## src/rtl/pipe_ctrl_pkg.sv

```systemverilog
// Shared pipeline-control definitions: sequencing states, opcode constants,
// the NOP encoding and the load-use hazard predicate.
package pipe_ctrl_pkg;

    typedef enum logic {
        RUN    = 1'b0,
        MULDIV = 1'b1
    } state_t;

    localparam logic [5:0]  OP_LW    = 6'b100011;
    localparam logic [5:0]  OP_SW    = 6'b101011;
    localparam logic [31:0] NOP_INSN = 32'h0000_0000;

    // $zero is never a real producer, so a load into r0 cannot create a hazard.
    function automatic logic load_use(
        input logic [5:0] ex_opcode,
        input logic [5:0] lw_opcode,
        input logic [4:0] ex_rt,
        input logic [4:0] id_rs,
        input logic [4:0] id_rt,
        input logic       id_uses_rt
    );
        return (ex_opcode == lw_opcode) && (ex_rt != 5'd0) &&
               ((ex_rt == id_rs) || (id_uses_rt && (ex_rt == id_rt)));
    endfunction

endpackage

```

## src/rtl/hazard_stall_controller_sat_counter.sv

```systemverilog
// Saturating up-counter used for the performance-debug statistics.
module sat_counter #(
    parameter int W = 16
) (
    input  logic         clk,
    input  logic         reset,
    input  logic         inc,
    output logic [W-1:0] count
);

    // Count qualifying edges, holding at all-ones instead of wrapping.
    always_ff @(posedge clk or posedge reset) begin
        if (reset) begin
            count <= {W{1'b0}};
        end else if (inc && (count != {W{1'b1}})) begin
            count <= count + {{(W-1){1'b0}}, 1'b1};
        end
    end

endmodule

```

## src/rtl/hazard_stall_controller.sv

```systemverilog
// Load-use stall, branch flush and mult/div hold sequencing for the 5-stage
// pipeline, with saturating stall/flush statistics.
module hazard_stall_controller
    import pipe_ctrl_pkg::*;
#(
    parameter logic [5:0] LW_OPCODE      = OP_LW,
    parameter int         MULDIV_LATENCY = 4,
    parameter int         CNT_W          = 16
) (
    input  logic             clk,
    input  logic             reset,
    input  logic [4:0]       ID_Rs,
    input  logic [4:0]       ID_Rt,
    input  logic             ID_uses_Rt,
    input  logic             ID_muldiv_start,
    input  logic [4:0]       EX_Rt,
    input  logic [5:0]       EX_opcode,
    input  logic             EX_branch_taken,
    output logic             PC_Write,
    output logic             IFID_Write,
    output logic             IFID_Flush,
    output logic             IDEX_Bubble,
    output logic             muldiv_busy,
    output logic [CNT_W-1:0] stall_cycles,
    output logic [CNT_W-1:0] flush_count
);

    localparam int WAIT_W   = (MULDIV_LATENCY > 1) ? $clog2(MULDIV_LATENCY) : 1;
    localparam int LOAD_VAL = (MULDIV_LATENCY > 1) ? (MULDIV_LATENCY - 2) : 0;
    localparam logic [WAIT_W-1:0] WAIT_LOAD = WAIT_W'(LOAD_VAL);
    localparam logic              MULTI_CYCLE = (MULDIV_LATENCY > 1);

    state_t            state;
    logic [WAIT_W-1:0] wait_cnt;
    logic              lu;

    assign lu = load_use(EX_opcode, LW_OPCODE, EX_Rt, ID_Rs, ID_Rt, ID_uses_Rt);

    // Pipeline enables as a function of state and current hazards.
    always_comb begin
        PC_Write    = 1'b1;
        IFID_Write  = 1'b1;
        IFID_Flush  = 1'b0;
        IDEX_Bubble = 1'b0;
        muldiv_busy = 1'b0;
        case (state)
            RUN: begin
                if (EX_branch_taken) begin
                    IFID_Flush  = 1'b1;
                    IDEX_Bubble = 1'b1;
                end else if (lu) begin
                    PC_Write    = 1'b0;
                    IFID_Write  = 1'b0;
                    IDEX_Bubble = 1'b1;
                end else begin
                    PC_Write    = 1'b1;
                end
            end
            MULDIV: begin
                PC_Write    = 1'b0;
                IFID_Write  = 1'b0;
                IDEX_Bubble = 1'b1;
                muldiv_busy = 1'b1;
            end
            default: begin
                PC_Write    = 1'b1;
            end
        endcase
    end

    // Sequencing FSM; a squashed or stalled ID instruction never starts mult/div.
    always_ff @(posedge clk or posedge reset) begin
        if (reset) begin
            state    <= RUN;
            wait_cnt <= {WAIT_W{1'b0}};
        end else begin
            case (state)
                RUN: begin
                    if (!EX_branch_taken && !lu && ID_muldiv_start && MULTI_CYCLE) begin
                        wait_cnt <= WAIT_LOAD;
                        state    <= MULDIV;
                    end
                end
                MULDIV: begin
                    if (wait_cnt == {WAIT_W{1'b0}}) begin
                        state <= RUN;
                    end else begin
                        wait_cnt <= wait_cnt - {{(WAIT_W-1){1'b0}}, 1'b1};
                    end
                end
                default: begin
                    state    <= RUN;
                    wait_cnt <= {WAIT_W{1'b0}};
                end
            endcase
        end
    end

    sat_counter #(.W(CNT_W)) u_stall_cnt (
        .clk   (clk),
        .reset (reset),
        .inc   (~PC_Write),
        .count (stall_cycles)
    );

    sat_counter #(.W(CNT_W)) u_flush_cnt (
        .clk   (clk),
        .reset (reset),
        .inc   (IFID_Flush),
        .count (flush_count)
    );

endmodule

```

## config.mk

```make
export PLATFORM = asap7
export DESIGN_NAME = hazard_stall_controller
export DESIGN_NICKNAME = d
export VERILOG_FILES = /design/src/rtl/pipe_ctrl_pkg.sv /design/src/rtl/hazard_stall_controller_sat_counter.sv /design/src/rtl/hazard_stall_controller.sv
export SDC_FILE = /design/constraint.sdc
export NUM_CORES = 1
export LEC_CHECK = 0
export BUFFER_PORTS_ARGS = -buffer_cell BUFx2_ASAP7_75t_R
export CORE_AREA = 1.5 1.5 9.1 9.3
export CORNER = BC
export CTS_CLUSTER_SIZE = 10
export DETAILED_ROUTE_END_ITERATION = 12
export DIE_AREA = 0 0 10.6 10.8
export GPL_TIMING_DRIVEN = 0
export PLACE_DENSITY = 0.8
export SLEW_MARGIN = 25
export SYNTH_ARGS = -nofsm -noshare
export SYNTH_HDL_FRONTEND = slang
export SYNTH_SLANG_ARGS = --single-unit
export TNS_END_PERCENT = 1
```

## constraint.sdc

```tcl
# times in ps, capacitances in fF
create_clock -name clk -period 320 [get_ports clk]
set_clock_uncertainty 5 [all_clocks]
set_input_delay 16 -clock clk [delete_from_list [all_inputs] [get_ports clk]]
set_output_delay 16 -clock clk [all_outputs]
set_load 1 [all_outputs]
```

==> metrics.yaml, run 1 <==
cts_buffers: 5
post-cts-setup-buffers: 0
core_area_um2: 57.2
yosysSeqAreaShare: 0.449
start_kind: "flip-flop"
die_h_um: 10.8
use_m2: 0.117
dp_hpwl_um: 445
max-cap-violations: 0
crit_type: "flip-flop to flip-flop"
netlist_instances: 198
synth_top_area_share: 0.449
yosysMostFrequentCell: "INVx1"
setup-violations-final: 0
vias: 2088
hp-class: "input pin to flip-flop"
slew_viol_final: 0
stdcell_area_um2: 38.1
dp.cells: 350
drt_iter0_markers: 24
wirelength_m2_um: 176
end_kind: "flip-flop"
final_antenna_net_count: 0
final_cells: 359
drt-pass1-iter-count: 2
insertion_delay_ps: 37
crit_fanout: 10
overflow: 0
gp_congestion: 0.528
synth_ff_type: "DFFASRHQNx1"
vdd_drop_max_mv: 3.55
finalPower_w: 0.000737
cp.required_ps: 339
crit_top_cell: "OR5x1"
path_delay_family: "simple AND/OR/NAND/NOR gates"
synth_area_um2: 29.6
cts_resized: 0
p_per_area_nw_per_um2: 19400
placed_cell_area_um2: 37.2
synth.avg_cell_area_um2: 0.149
grt_pass1_wl_um: 878
avgViaCountPerCell: 5.82
antenna_cells: 0
yosys_warnings: 1
path_cells: "OR5x1, OR5x1, OR3x1, AO31x2, BUFx6f, AND2x4, XNOR2x1"
grt_busiest_layer: "M3"
synth_top_area_cell: "DFFASRHQNx1"
clockBufferDepth: 2
ios: 63
h-tree-depth: 2
m4_usage: 0.0245
yosysUniqueCellTypes: 31
finalSetupTns_ps: 0
slew_headroom: 0.338
max_stage_delay_ps: 59
ctsHoldBuffers: 1
drive_gt1_frac: 0.396
timing.final.crit_share: 0.804
track_usage: 0.0599
synth_top_cells_by_count: "INVx1 (42), DFFASRHQNx1 (35), XNOR2x2 (27), NOR2x1 (10), OR3x1 (10)"
cp_slowest_cell: "DFFASRHQNx1"
cp.arrival_ps: 276
die_area_um2: 114
route.m3.wl_um: 268
drc: 0
total_leakage_power_nw: 21.0
start_util: 0.517
fmax_ghz: 3.89
finalHoldViolations: 0
outcome: "finished, final reports clean"
synth-seq-cells: 35
wl_m4_um: 43
cts_sinks: 35
syn_to_final_growth_pct: 28.7
tightest_slew_ps: 212
cts-root-buf: "BUFx2"
grt_max_degree: 36
worst-path-buf-inv: 1
wl_per_cell_um: 1.48
use_m3: 0.122
synth_area_leaders: "DFFASRHQNx1 (45%), XNOR2x2 (15%), INVx1 (6.2%)"
rows: 28
cts.clk_slew.worst_paths_ps: 23
cts_tree: "built"
post-route-min-period_ps: 257
final_nets: 328
async_reset_ff_frac: 1.00
io_buffers: 62
rsz0062_at_grt: "no"
drt_wl_total_um: 531
grt_pass1_vias: 2027
fp.dieW_um: 10.6
==> area by class of cell <==
type	count	area, µm²
repair buffers	63	4.59
plain buffers	3	0.292
fillers	328	19.1
clock buffers	8	0.787
inverters	42	1.84
well taps	56	1.63
tie cells	35	1.53
flip-flops and latches	35	13.3
multi-input cells	117	14.1
==> path summary, 6_finish.rpt <==
kind                                  startpoint                     to  slack (ps)  cells after the start
setup / recovery            u_stall_cnt.count[1]  u_stall_cnt.count[10]          63                      7
hold / removal                   EX_branch_taken                  state          11                      4
setup reg to reg            u_stall_cnt.count[1]  u_stall_cnt.count[10]          63                      7
hold reg to reg            u_stall_cnt.count[15]  u_stall_cnt.count[15]          35                      1
max in group asynchronous                  reset   u_stall_cnt.count[9]         253                      2
min in group asynchronous                  reset  u_flush_cnt.count[11]          25                      2
==> placed cells by master, fill, tap and decap left out, types with 4 or more instances in the layout <==
cell type    synthesis  final
OR4x1                6      6
OR5x1                6      6
AND2x2               5      5
TIEHIx1              1     35
AOI21x1              4      4
INVx1               42     42
DFFASRHQNx1         35     35
XNOR2x1              6      6
AND3x1               7      7
XNOR2x2             27     27
BUFx2                2     71
NAND2x1              8      8
NOR2x1              10     10
OR3x1               10     10
==> through the flow <==
stage	setup slack, ps	hold WS, ps	util
global route	56.1	9.49	0.666
floorplan	80.1	27.8	-
detailed placement	65.5	34.6	0.651
finish	62.8	10.8	0.666
CTS	62.1	10.1	0.666
global placement	65.9	33.9	0.651
==> tightest hold or removal path, delay by kind of cell <==
kind	cells	cell delay (ps)
AOI/OAI and AO/OA	1	14
buffers and inverters	2	20
and+or+nand+nor	1	17
==> per-layer routing <==
metal	share of wire	vias to the layer above
M3	0.50	124
M7	0	-
M6	0	0
M5	0.079	0
M1	-	797
M2	0.33	1119
M4	0.081	48
==> power breakdown <==
group / leakage (nW) / total (W) / switching (W) / internal, W
registers: 4.17 / 0.000299 / 0.0000656 / 0.000234
logic: 16.3 / 0.000332 / 0.000148 / 0.000184
clock network: 0.565 / 0.000106 / 0.0000533 / 0.0000530
==> logic make-up after synthesis <==
kind of cell / after synthesis / synth area share
buffers and inverters: 45 / 0.0720
AOI/OAI and AO/OA: 16 / 0.0671
xor gates and xnor gates: 33 / 0.182
DFF: 35 / 0.449
other: 1 / 0.00148
and+or+nand+nor: 68 / 0.229
==> registers in the layout, summed over array words and instances (netlist names) <==
signal             count
u_stall_cnt.count     16
wait_cnt               2
u_flush_cnt.count     16
state                  1
No activity file was read; power rests on OpenSTA's default activity.
==> inputs of run 2 (changes only) <==
- CORE_AREA: 1.5 1.5 9.1 9.3 -> 1.5 1.5 9.5 9.7
- DIE_AREA: 0 0 10.6 10.8 -> 0 0 11 11.2
- PLACE_DENSITY: 0.8 -> 0.76
- clock period: 320 -> 230 ps (I/O delays scaled with it)
==> metrics.yaml, run 2 (synthesized netlist as in run 1, its figures left out) <==
clockBufferDepth: 2
avgViaCountPerCell: 5.63
fmax_ghz: 4.29
slew_viol_final: 0
ios: 63
drc: 0
final_antenna_net_count: 0
rr_endpoint: "u_flush_cnt.count[7]"
antenna_cells: 0
core_area_um2: 62.2
crit_end: "u_flush_cnt.count[7]"
cp.required_ps: 253
wl_per_cell_um: 1.53
start_util: 0.476
grt_pass1_vias: 2039
die_area_um2: 123
end_kind: "flip-flop"
cp-startpoint: "u_flush_cnt.count[8]"
r2r_cells: 6
placed_cell_area_um2: 37.3
overflow: 0
io_buffers: 62
hold_slack_ps: 6.95
track_usage: 0.0578
violations: "setup timing"
rrSetupSlack_ps: -3
cts_buffers: 5
crit_fanout: 6
h-tree-depth: 2
max-cap-violations: 0
syn_to_final_growth_pct: 34.8
stdcell_area_um2: 39.8
finalHoldViolations: 0
die_h_um: 11.2
layout_common_cells: "BUFx2 (70), INVx1 (42), DFFASRHQNx1 (35), TIEHIx1 (35), XNOR2x2 (27)"
final_common_cell: "BUFx2"
r2r_start: "u_flush_cnt.count[8]"
cts_sinks: 35
outcome: "finished, violations left"
cts_tree: "built"
setup-violations-final: 11
fp.dieW_um: 11
drive_gt1_frac: 0.441
drt_iter0_markers: 39
drt-pass1-iter-count: 3
crit_type: "flip-flop to flip-flop"
final_nets: 345
grt_pass1_wl_um: 929
dp_hpwl_um: 457
rsz0062_at_grt: "yes"
start_kind: "flip-flop"
setup_slack_ps: -3.03
fin_util: 0.641
cts.clk_slew.worst_paths_ps: 25
post-route-min-period_ps: 233
drt_wl_total_um: 580
total_leakage_power_nw: 22.7
reg_top3: "u_flush_cnt.count (16), u_stall_cnt.count (16), wait_cnt (2)"
vias: 2129
hp-class: "input pin to flip-flop"
p_per_area_nw_per_um2: 27800
insertion_delay_ps: 38
timing.final.crit_share: 1.01
slew_headroom: 0.336
gp_congestion: 0.516
rows: 29
grt_max_degree: 36
cts-root-buf: "BUFx2"
cp.arrival_ps: 256
finalSetupTns_ps: -19.9
vdd_drop_max_mv: 5.37
tightest_slew_ps: 212
[run 2: metrics by stage]
| stage | total power, W | worst slack [ps] | std cells |
|---|---|---|---|
| 6_report | 0.00111 | -3.03 | 378 |
| 5_1_grt | 0.00115 | -8.16 | 378 |
| 2_1_floorplan | 0.000754 | -6.32 | 232 |
| 3_5_place_dp | 0.000893 | -23.2 | 352 |
| 4_1_cts | 0.00111 | -4.55 | 375 |
| 3_3_place_gp | 0.000886 | -21.4 | 352 |
[run 2: cell type report]
class	count	area, µm²
plain buffers	3	0.292
clock buffers	7	0.773
clock inverters	1	0.0729
fillers	347	22.3
inverters	42	1.84
multi-input cells	117	14.3
flip-flops and latches	35	13.3
well taps	58	1.69
tie cells	35	1.53
repair buffers	80	6.11
[run 2: power breakdown]
part,internal [W],total [W],switching (W)
sequential,0.000325,0.000391,0.0000666
combinational,0.000307,0.000557,0.000249
clock,0.0000804,0.000159,0.0000784
total,0.000713,0.00111,0.000394
[run 2: repair_timing]
| action | CTS | global route |
|---|---|---|
| pin swaps | 4 | 7 |
| hold buffers | 1 | 0 |
| setup buffers | 13 | 3 |
| gates cloned | 1 | 0 |
| endpoints found under the hold margin | 3 | 0 |
| setup endpoints to repair | 26 | 20 |
| resized for setup | 4 | 1 |
[run 2: how the worst min path moves through the flow]
stage                                        to  depth (start not counted)                   from
after floorplan                           state                          2        ID_muldiv_start
after global placement    u_stall_cnt.count[15]                          1  u_stall_cnt.count[15]
after detailed placement  u_stall_cnt.count[15]                          1  u_stall_cnt.count[15]
after CTS                                 state                          4        EX_branch_taken
after global routing                      state                          4        ID_muldiv_start
final                                     state                          4        EX_branch_taken
[run 2: per-layer routing]
layer,track usage,wire length [µm],vias up
M1,-,-,833
M2,0.114,207,1124
M3,0.120,287,121
M4,0.0194,42,51
M5,0.0289,42,0
M6,0,0,0
M7,0,0,-
[run 2: critical path: stages, from the launching register on]
cell and delay (ps):
DFFASRHQNx1 49, OR4x1 28, OR5x1 39, OR4x2 41
NAND2x2 20, OR3x1 18, XNOR2x2 22
==> inputs of run 3 (changes only) <==
- BUFFER_PORTS_ARGS: -buffer_cell BUFx2_ASAP7_75t_R -> default
- CORE_AREA: 1.5 1.5 9.5 9.7 -> 1.5 1.5 9 9.2
- DIE_AREA: 0 0 11 11.2 -> 0 0 10.5 10.7
- DONT_BUFFER_PORTS: default -> 1
- PLACE_DENSITY: 0.76 -> 0.74
- SETUP_SLACK_MARGIN: default -> 20.0
==> metrics.yaml, run 3 (synthesized netlist as in run 1, its figures left out) <==
outcome: "finished, violations left"
violations: "setup timing"
fin_util: 0.632
setup-violations-final: 4
clockBufferDepth: 2
setup_slack_ps: -3.07
fillCellCount: 313
switching_power_w: 0.000368
hp-start: "ID_muldiv_start"
fp.dieW_um: 10.5
crit_type: "flip-flop to flip-flop"
cts-root-buf: "BUFx2"
h-tree-depth: 2
track_usage: 0.0588
drive_gt1_frac: 0.321
layout_common_cells: "INVx1 (42), DFFASRHQNx1 (35), TIEHIx1 (35), XNOR2x2 (27), BUFx3 (18)"
antenna_cells: 0
dp.cells: 288
cts_sinks: 35
finalHoldViolations: 0
combPwrFrac: 0.457
rows: 28
internal_power_w: 0.000643
rsz0062_at_grt: "yes"
share_seq_of_total_power: 0.387
die_area_um2: 112
tightest_slew_ps: 210
drt_wl_total_um: 526
cp-startpoint: "u_flush_cnt.count[3]"
grt_pass1_wl_um: 839
total_leakage_power_nw: 19.6
start_kind: "flip-flop"
start_util: 0.525
max-cap-violations: 0
clkPwrFrac: 0.156
cp.required_ps: 250
placed_cell_area_um2: 32.7
hp-class: "input pin to flip-flop"
crit_fanout: 6
post-route-min-period_ps: 233
gp_congestion: 0.541
drc: 0
cts.clk_slew.worst_paths_ps: 25
ios: 63
timing.final.crit_share: 1.01
avgViaCountPerCell: 5.95
final_cells: 318
slew_headroom: 0.345
core_area_um2: 56.3
drt_iter0_markers: 32
stdcell_area_um2: 35.6
cp.arrival_ps: 253
io_buffers: 0
die_h_um: 10.7
vdd_drop_max_mv: 5.27
syn_to_final_growth_pct: 20.4
cts_tree: "built"
swShare: 0.364
place_ws_ps: -22.0
slew_viol_final: 0
drt-pass1-iter-count: 4
cts_buffers: 5
overflow: 0
final_nets: 287
final_antenna_net_count: 0
insertion_delay_ps: 38
final_common_cell: "INVx1"
grt_pass1_vias: 1823
r2r_start: "u_flush_cnt.count[3]"
fmax_ghz: 4.29
reg_top3: "u_flush_cnt.count (16), u_stall_cnt.count (16), wait_cnt (2)"
wl_per_cell_um: 1.65
grt_max_degree: 36
dp_hpwl_um: 421
finalPower_w: 0.00101
p_per_area_nw_per_um2: 28400
vias: 1891
end_kind: "flip-flop"
## run 3: cell types whose count changed in the layout (fill, tap and decap cells not counted), sizes merged
| cell | previous run | this run |
|---|---|---|
| BUF | 90 | 32 |
## run 3: layout make-up
| type | count | area (µm²) | share of cell area |
|---|---|---|---|
| multi-input combinational | 117 | 14.3 | 0.403 |
| tie | 35 | 1.53 | 0.0430 |
| sequential | 35 | 13.3 | 0.373 |
| timing repair buffer | 22 | 1.87 | 0.0524 |
| inverter | 42 | 1.84 | 0.0516 |
| clock buffer | 7 | 0.773 | 0.0217 |
| buffer | 3 | 0.292 | 0.00819 |
| clock inverter | 1 | 0.0729 | 0.00205 |
| tap | 56 | 1.63 | 0.0459 |
## run 3: metrics by stage
stage,hold WS (ps),setup TNS [ps]
after floorplan,23.3,-56.1
after global placement,25.3,-335
after detailed placement,25.4,-350
after CTS,0.202,-14.7
after global routing,2.16,-76.8
final,3.76,-8.03
## run 3: power groups by stage
stage	sequential, W	combinational, W	clock [W]
after floorplan	0.000412	0.000342	0
after global placement	0.000424	0.000368	0
after detailed placement	0.000426	0.000373	0
after CTS	0.000391	0.000465	0.000160
after global routing	0.000397	0.000486	0.000168
final	0.000391	0.000463	0.000158
## run 3: path summary, 6_finish.rpt
check / endpoint / slack (ps) / cells after the start
worst min-delay path: state / 4 / 4
worst max register to register: u_flush_cnt.count[7] / -3 / 6
worst max-delay path: u_flush_cnt.count[7] / -3 / 6
min in group asynchronous: u_flush_cnt.count[15] / 6 / 1
worst min register to register: u_stall_cnt.count[15] / 35 / 1
max in group asynchronous: u_stall_cnt.count[7] / 180 / 1
## run 3: repair_timing
action	CTS	global route
pin swaps	14	13
endpoints found under the hold margin	6	1
setup buffers	17	1
endpoints found under the setup margin	31	28
resized for setup	3	1
hold buffers	3	1
## run 3: metal layers
layer / GRT usage / wire (µm)
M4: 0.0316 / 57
M7: 0 / 0
M3: 0.118 / 252
M2: 0.110 / 169
M6: 0 / 0
M5: 0.0291 / 46
## run 3: critical path, stage by stage, from the launching register on
cell and delay [ps]:
DFFASRHQNx1 46, OR4x1 31, OR5x1 39, OR4x2 43
NAND2x2 18, OR3x1 17, XNOR2x2 21
